<file path="config.mk">
export PLATFORM = asap7
export DESIGN_NAME = pc_score_counter_up
export DESIGN_NICKNAME = d
export VERILOG_FILES = /design/src/rtl/pc_score_counter_up.sv
export SDC_FILE = /design/constraint.sdc
export NUM_CORES = 1
export LEC_CHECK = 0
export BUFFER_PORTS_ARGS = -buffer_cell BUFx2_ASAP7_75t_R
export CORE_MARGIN = 3
export CORE_UTILIZATION = 36
export CORNER = WC
export DETAILED_ROUTE_END_ITERATION = 6
export GPL_TIMING_DRIVEN = 0
export PLACE_DENSITY = 0.55
export SLEW_MARGIN = 20
export SYNTH_ARGS = -nofsm -noshare
export SYNTH_HDL_FRONTEND = slang
export SYNTH_SLANG_ARGS = --single-unit
export TNS_END_PERCENT = 20
</file>
<file path="constraint.sdc">
# times in ps, capacitances in fF
create_clock -name clk -period 870 [get_ports clk]
set_input_delay 174 -clock clk [delete_from_list [all_inputs] [get_ports clk]]
set_output_delay 174 -clock clk [all_outputs]
set_load 2 [all_outputs]
</file>
<file path="src/rtl/pc_score_counter_up.sv">
// Computer-opponent score: a two-digit BCD up-counter that advances at a
// difficulty-selected rate and flags a win when it reaches the target score.
module pc_score_counter_up #(
    parameter int CNT_W       = 26,
    parameter int DIV_EASY    = 50000000,
    parameter int DIV_MED     = 25000000,
    parameter int DIV_HARD    = 12500000,
    parameter int TARGET_TENS = 3,
    parameter int TARGET_ONES = 2
) (
    input  logic       clk,
    input  logic       resetn,
    input  logic       start,
    input  logic [1:0] level,
    input  logic       pause,
    input  logic       player_ended,
    output logic [3:0] q0,
    output logic [3:0] q1,
    output logic       ended,
    output logic       step,
    output logic [1:0] state
);

    typedef enum logic [1:0] {
        ST_IDLE   = 2'b00,
        ST_RUN    = 2'b01,
        ST_PAUSED = 2'b10,
        ST_DONE   = 2'b11
    } state_t;

    localparam logic [CNT_W-1:0] EASY_M1 = CNT_W'(DIV_EASY - 1);
    localparam logic [CNT_W-1:0] MED_M1  = CNT_W'(DIV_MED - 1);
    localparam logic [CNT_W-1:0] HARD_M1 = CNT_W'(DIV_HARD - 1);
    localparam logic [3:0]       T_TENS  = 4'(TARGET_TENS);
    localparam logic [3:0]       T_ONES  = 4'(TARGET_ONES);

    state_t           state_q, state_d;
    logic [3:0]       q0_q, q0_d;
    logic [3:0]       q1_q, q1_d;
    logic             ended_q, ended_d;
    logic             step_q, step_d;
    logic [CNT_W-1:0] div_q, div_d;
    logic [1:0]       level_q, level_d;

    logic [CNT_W-1:0] period_m1;
    logic [3:0]       q0_inc;
    logic [3:0]       q1_inc;
    logic             hit_target;

    // Period comes from the level latched at start, never the live input.
    always_comb begin
        period_m1 = HARD_M1;
        case (level_q)
            2'b00:   period_m1 = EASY_M1;
            2'b01:   period_m1 = MED_M1;
            default: period_m1 = HARD_M1;
        endcase
    end

    always_comb begin
        q0_inc = q0_q + 4'd1;
        q1_inc = q1_q;
        if (q0_q == 4'd9) begin
            q0_inc = 4'd0;
            q1_inc = q1_q + 4'd1;
        end
    end

    assign hit_target = (q1_inc == T_TENS) && (q0_inc == T_ONES);

    always_comb begin
        state_d = state_q;
        q0_d    = q0_q;
        q1_d    = q1_q;
        ended_d = ended_q;
        step_d  = 1'b0;
        div_d   = div_q;
        level_d = level_q;
        case (state_q)
            ST_IDLE, ST_DONE: begin
                if (start) begin
                    state_d = ST_RUN;
                    q0_d    = 4'd0;
                    q1_d    = 4'd0;
                    ended_d = 1'b0;
                    div_d   = '0;
                    level_d = level;
                end
            end
            ST_RUN: begin
                // A player finish outranks pause, which outranks a tick.
                if (player_ended) begin
                    state_d = ST_DONE;
                end else if (pause) begin
                    state_d = ST_PAUSED;
                end else if (div_q == period_m1) begin
                    div_d  = '0;
                    q0_d   = q0_inc;
                    q1_d   = q1_inc;
                    step_d = 1'b1;
                    if (hit_target) begin
                        ended_d = 1'b1;
                        state_d = ST_DONE;
                    end
                end else begin
                    div_d = div_q + 1'b1;
                end
            end
            ST_PAUSED: begin
                if (player_ended) begin
                    state_d = ST_DONE;
                end else if (!pause) begin
                    state_d = ST_RUN;
                end
            end
            default: state_d = ST_IDLE;
        endcase
    end

    always_ff @(posedge clk) begin
        if (!resetn) begin
            state_q <= ST_IDLE;
            q0_q    <= 4'd0;
            q1_q    <= 4'd0;
            ended_q <= 1'b0;
            step_q  <= 1'b0;
            div_q   <= '0;
            level_q <= 2'b00;
        end else begin
            state_q <= state_d;
            q0_q    <= q0_d;
            q1_q    <= q1_d;
            ended_q <= ended_d;
            step_q  <= step_d;
            div_q   <= div_d;
            level_q <= level_d;
        end
    end

    assign q0    = q0_q;
    assign q1    = q1_q;
    assign ended = ended_q;
    assign step  = step_q;
    assign state = state_q;

endmodule
</file>
==> impl_metrics.json, run 1 <==
{
  "core_area_um2": 97.1,
  "period_needed_ps": 529,
  "cts_hold_buffers": 0,
  "tightest_slew_ps": 114,
  "synth_cells": 303,
  "p_leak_uw": 0.499,
  "synth_commonest_cells": "DFFHQNx1 (40), INVx1 (36), OR3x1 (24)",
  "cts.sinks": 40,
  "yosysMostFrequentCell": "DFFHQNx1",
  "clkSlewWorstSetupHoldPaths_ps": 61,
  "cts_setup_buffers": 0,
  "required_ps": 954,
  "start_util": 0.376,
  "relSlewSlack": 0.644,
  "root_buffer": "BUFx2",
  "setup-tns-final_ps": 0,
  "finalWirelength_um": 801,
  "syn_avg_cell_area_um2": 0.120,
  "first_pass_iters": 2,
  "first_iter_violations": 39,
  "grt_max_degree": 13,
  "slew_viol_final": 0,
  "post_cts_resized": 0,
  "p_sw_uw": 25.5,
  "holdCritPathClass": "reg2reg",
  "p_int_uw": 61.2,
  "yosysTopAreaCell": "DFFHQNx1",
  "port_buffers": 18,
  "clkPwrFrac": 0.278,
  "dp_hpwl_um": 597,
  "ys.flop_type": "DFFHQNx1",
  "max_clock_freq_mhz": 1890,
  "clk_latency_ps": 81,
  "multi_input_area_um2": 21.7,
  "die_h_um": 16.1,
  "ys_warn_count": 1,
  "regArea_um2": 11.7,
  "grt_pass1_vias": 2549,
  "layout-drive-gt1-share": 0.325,
  "place_congestion": 0.527,
  "vias": 2837,
  "cap_violations": 0,
  "timing.final.crit_share": 0.608,
  "grt_pass1_wl_mm": 1.25,
  "synth.distinct_cells": 35,
  "n_fill_cell": 524,
  "grt-ovfl-total": 0,
  "synth_seq_cells": 40,
  "yosysSeqAreaShare": 0.320,
  "netlist.area_leader.share": 0.320,
  "seq_power_share": 0.521,
  "p_comb_frac": 0.201,
  "num_rows": 36,
  "viasPerCell": 7.07,
  "powerDensity_nw_per_um2": 2150,
  "clk_path_buf_depth": 2,
  "ios": 19,
  "antenna_cells": 0,
  "synth.area.top_cells": "DFFHQNx1 (32%), OR3x1 (5.8%), AND3x1 (5.3%)",
  "wire_per_inst_um": 2.00,
  "drc": 0,
  "cp-end-kind": "flip-flop",
  "setup_viol": 0,
  "ir_drop_mv": 0.848,
  "tritoncts": "done",
  "critical_path.max_fanout": 10,
  "die_x_um": 16.1,
  "syn-num-nets": 310,
  "fin_ws_ps": 341,
  "numCtsBuffers": 5,
  "path_class": "reg2reg",
  "startpoint_type": "flip-flop",
  "area_growth_pct": 11.3,
  "pre_cts_slack_ps": 262,
  "cts_max_level": 2,
  "syn-cell-area_um2": 36.5,
  "rrSetupSlack_ps": 341,
  "rsz0062_at_grt": "no",
  "worstPathArrival_ps": 613,
  "track_usage": 0.0362,
  "hold_viol": 0,
  "nets": 335,
  "async_reset_ff_frac": 0,
  "switching_share": 0.292,
  "worst_clock_skew_ps": 9.47,
  "die_area_um2": 258,
  "antenna_left": 0,
  "status": "finished, final reports clean"
}
[flip-flops by register name, indices dropped and copies added, names as in the netlist]
| register | count |
|---|---|
| ended | 1 |
| state | 2 |
| div_q | 26 |
| level_q | 2 |
| q1 | 4 |
| q0 | 4 |
| step | 1 |
[final timing paths]
| kind | start | end | cells after the start |
|---|---|---|---|
| hold reg to reg | q1[1] | q1[1] | 1 |
| setup reg to reg | div_q[1] | q0[3] | 6 |
| setup / recovery | div_q[1] | q0[3] | 6 |
| hold / removal | q1[1] | q1[1] | 1 |
[placed cells by master (no fill, tap or decap)]
master and instances:
XNOR2x2 6, OA211x2 10, XOR2x2 2, INVx2 1, AND3x1 22, OR2x2 6, AO221x1 2, AO211x2 3
OR3x1 24, DFFHQNx1 40, OR4x1 13, NOR2x1 10, AND5x1 6, BUFx3 2, OR5x1 6, OA31x2 1
NOR3x1 1, OAI22x1 1, AND4x1 7, INVx3 1, AO32x1 4, AOI211x1 1, AND2x2 14, AO33x2 2
OAI21x1 14, BUFx10 1, AOI21x1 2, OA22x2 2, OA21x2 12, OR5x2 1, AO21x1 19, NAND3x1 1
AOI221x1 1, OR3x2 1, NAND2x1 12, BUFx2 42, INVx1 36
[logic make-up (layout without fill, tap and decap cells)]
group	Yosys count	in the layout	synth area share
buf+inv	57	83	0.0856
xor+xnor	8	8	0.0352
simple gates	124	124	0.321
compound gates	74	74	0.239
flops	40	40	0.320
[layer usage]
metal | track usage | share of wire | wire length, um | up-vias
M5 | 0.00667 | 0.019 | 15 | 0
M6 | 0 | 0 | 0 | 0
M2 | 0.0893 | 0.45 | 363 | 1556
M7 | 0 | 0 | 0 | -
M4 | 0.0106 | 0.066 | 53 | 16
M1 | - | - | - | 1141
M3 | 0.0683 | 0.46 | 369 | 124
[through the flow]
step / instances / total power, uW / area (um^2) / hold slack [ps] / util
floorplan: 303 / 61.3 / 36.5 / 99.6 / -
global placement: 393 / 64.7 / 39.9 / 104 / 0.411
detailed placement: 393 / 64.8 / 39.9 / 105 / 0.411
CTS: 401 / 87.8 / 40.6 / 105 / 0.418
global route: 401 / 90.0 / 40.6 / 110 / 0.418
finish: 401 / 87.2 / 40.6 / 104 / 0.418
[final cells by class]
| class | instances | share of cell area |
|---|---|---|
| Buffer | 20 | 0.0366 |
| Clock buffer | 7 | 0.0158 |
| Clock inverter | 1 | 0.00180 |
| Inverter | 37 | 0.0402 |
| Multi-Input combinational cell | 206 | 0.534 |
| Sequential cell | 40 | 0.287 |
| Tap cell | 72 | 0.0517 |
| Timing Repair Buffer | 18 | 0.0323 |
[power groups by stage]
stage                     logic (uW)  clock network [uW]  registers (uW)
after global routing            18.5                25.9            45.6
after CTS                       17.5                24.8            45.5
after floorplan                 14.2                   0            47.1
after detailed placement        17.5                   0            47.3
after global placement          17.4                   0            47.3
final                           17.5                24.2            45.5
[worst max-delay path, stage by stage, from the launching register on]
cell,delay (ps)
DFFHQNx1,115
OR3x1,76
OR3x2,73
OR5x2,91
OA211x2,66
BUFx2,57
OA22x2,50
No activity file was read; power rests on OpenSTA's default activity.
==> run 2: changes to the inputs <==
- ABC_AREA: unset -> 1
- PLACE_DENSITY: 0.55 -> 0.57
- clock period: 870 -> 460 ps (I/O delays scaled with it)
==> run 2 against run 1 <==
  * Critical path depth grew 4
  * Setup slack lost 340 ps
  * Power grew 120%
  * Sequential power grew 92%
  * Final cell count grew 22%
  * Core utilization grew 2.9 points
  * Register-to-register slack lost 340 ps
  * Fmax grew 16%
  * Via count grew 3.1%
  * Sequential share of layout area shrank 4.5 points
  * Non-clock buffer count grew 35
  * Largest cell class unchanged
==> impl_metrics.json, run 2 <==
{
  "status": "finished, final reports clean",
  "cap_violations": 0,
  "ys.flop_type": "DFFHQNx1",
  "die_area_um2": 273,
  "nets": 419,
  "multi_input_area_um2": 25.0,
  "finalWirelength_um": 786,
  "p_comb_frac": 0.320,
  "start_util": 0.370,
  "synth_fa_ha_area_frac": 0,
  "grt_max_degree": 12,
  "regMostFlops": "div_q",
  "placed_area_um2": 43.5,
  "switching_share": 0.327,
  "regArea_um2": 11.7,
  "largest_register_ffs": 26,
  "ios": 19,
  "first_iter_violations": 44,
  "grt_pass1_vias": 2720,
  "grt_pass1_wl_mm": 1.25,
  "wire_per_inst_um": 1.61,
  "holdCritPathClass": "in2reg",
  "timing.final.crit_share": 0.989,
  "n_fill_cell": 607,
  "cts_max_level": 2,
  "tightest_slew_ps": 124,
  "cp.depth": 10,
  "fin_ws_ps": 5.18,
  "setup_viol": 0,
  "critPathSlowestCell": "DFFHQNx1",
  "synth.distinct_cells": 34,
  "synthSimpleGateAreaFrac": 0.385,
  "whs_ps": 68.1,
  "path_class": "reg2reg",
  "numCtsBuffers": 5,
  "clk_path_buf_depth": 2,
  "cp_cell_sequence": "BUFx6f -> BUFx2 -> OR3x1 -> AOI22x1 -> NAND2x1 -> OAI21x1 -> NAND2x2 -> BUFx6f -> AO21x1 -> AOI21x1",
  "synth.area.top_cells": "DFFHQNx1 (29%), NAND2x1 (10%), NOR2x1 (8.6%)",
  "dp_hpwl_um": 600,
  "stdcell_area_um2": 48.1,
  "synth_seq_cells": 40,
  "synth_comb_area_leader": "simple AND/OR/NAND/NOR gates",
  "track_usage": 0.0352,
  "pre_cts_slack_ps": -63.9,
  "p_leak_uw": 0.591,
  "startpoint_type": "flip-flop",
  "root_buffer": "BUFx2",
  "p_sw_uw": 63.0,
  "synth_cells": 345,
  "syn-num-nets": 352,
  "cts.sinks": 40,
  "seq_power_share": 0.453,
  "synth_commonest_cells": "INVx1 (52), NAND2x1 (46), DFFHQNx1 (40)",
  "yosysTopAreaCell": "DFFHQNx1",
  "synth-compound-area-share": 0.205,
  "drc": 0,
  "clkSlewWorstSetupHoldPaths_ps": 57,
  "cts_hold_buffers": 0,
  "netlist.area_leader.share": 0.293,
  "ys_warn_count": 1,
  "rr_startpoint": "level_q[1]",
  "area_growth_pct": 20.8,
  "hold_depth": 4,
  "crit_path_start": "level_q[1]",
  "place_congestion": 0.551,
  "worstPathArrival_ps": 513,
  "first_pass_iters": 4,
  "setup-tns-final_ps": 0,
  "cpLargestDelayFamily": "compound AO/OA/AOI/OAI gates",
  "grt-ovfl-total": 0,
  "clk_latency_ps": 81,
  "rsz0062_at_grt": "yes",
  "yosysMostFrequentCell": "INVx1",
  "powerDensity_nw_per_um2": 4010,
  "critical_path.max_fanout": 8,
  "slowest_delay_ps": 91,
  "layout-drive-gt1-share": 0.352,
  "antenna_cells": 0,
  "max_clock_freq_mhz": 2200,
  "syn-cell-area_um2": 39.8,
  "die_x_um": 16.5,
  "yosys.area_share.xor_xnor": 0.0245,
  "cp_common_cell": "BUFx6f",
  "die_h_um": 16.5,
  "cp-end-kind": "flip-flop",
  "clkPwrFrac": 0.227,
  "async_reset_ff_frac": 0,
  "core_area_um2": 107,
  "yosysSeqAreaShare": 0.293,
  "p_int_uw": 129,
  "required_ps": 519,
  "period_needed_ps": 455,
  "worst_clock_skew_ps": 8.19,
  "viasPerCell": 6.00,
  "slew_viol_final": 0,
  "syn_avg_cell_area_um2": 0.115,
  "critPathBufInv": 3,
  "vias": 2926,
  "final_cell_mix": "BUFx2 (67), INVx1 (46), NAND2x1 (41), DFFHQNx1 (40), NOR2x1 (34)",
  "port_buffers": 18,
  "hold_viol": 0,
  "tritoncts": "done",
  "reg2regPathDepth": 10,
  "min-delay-start": "player_ended",
  "num_rows": 38,
  "ir_drop_mv": 2.02,
  "final_common_cell": "BUFx2",
  "antenna_left": 0,
  "relSlewSlack": 0.613
}
[run 2: cell types whose count changed after synthesis, sizes merged, moves of 9 or more]
| cell | before | now |
|---|---|---|
| AOI21 | 2 | 17 |
| OR4 | 13 | 4 |
| OR3 | 25 | 8 |
| NAND2 | 12 | 51 |
| NOR2 | 10 | 42 |
| INV | 37 | 57 |
[run 2: worst paths after layout]
kind         slack, ps         to
max reg2reg          5      q0[2]
max                  5      q0[2]
min                 68   state[0]
min reg2reg         86  div_q[13]
[run 2: kinds of logic (layout without fill, tap and decap cells)]
family,after synthesis,after routing
flops,40,40
simple gates,156,156
compound gates,73,73
xor+xnor,6,6
buf+inv,70,137
[run 2: metal layers]
metal,track usage,up-vias,routed length [um],share of wire
M1,-,1240,-,-
M2,0.0777,1575,339,0.43
M3,0.0692,82,377,0.48
M4,0.0138,29,40,0.051
M5,0.00945,0,28,0.036
M6,0,0,0,0
M7,0,-,0,0
[run 2: repair_timing]
| item | CTS | global route |
|---|---|---|
| resized for setup | 12 | 10 |
| setup buffers | 24 | 18 |
| pin swaps | 9 | 13 |
| setup endpoints to repair | 32 | 27 |
[run 2: layout make-up]
class                      count  share of cell area
inverter                      57              0.0573
multi-input combinational    235               0.520
tap                           76              0.0461
clock buffer                   7              0.0133
sequential                    40               0.243
buffer                        13              0.0230
timing repair buffer          60              0.0973
[run 2: power groups by stage]
stage / sequential [uW] / clock [uW] / combinational, uW
after floorplan: 91.4 / 0 / 40.8
after global placement: 91.7 / 0 / 48.9
after detailed placement: 91.7 / 0 / 48.9
after CTS: 87.4 / 45.0 / 58.2
after global routing: 87.6 / 46.9 / 64.9
final: 87.3 / 43.7 / 61.7
[run 2: through the flow]
stage / power, uW / util / instances
finish: 193 / 0.447 / 488
CTS: 191 / 0.432 / 470
global placement: 141 / 0.404 / 439
global route: 199 / 0.447 / 488
floorplan: 132 / - / 345
detailed placement: 141 / 0.404 / 439
[run 2: tightest hold or removal path, cell delays in order]
cell	delay, ps
BUFx2	29
NOR2x1	17
AO21x1	27
AOI21x1	12
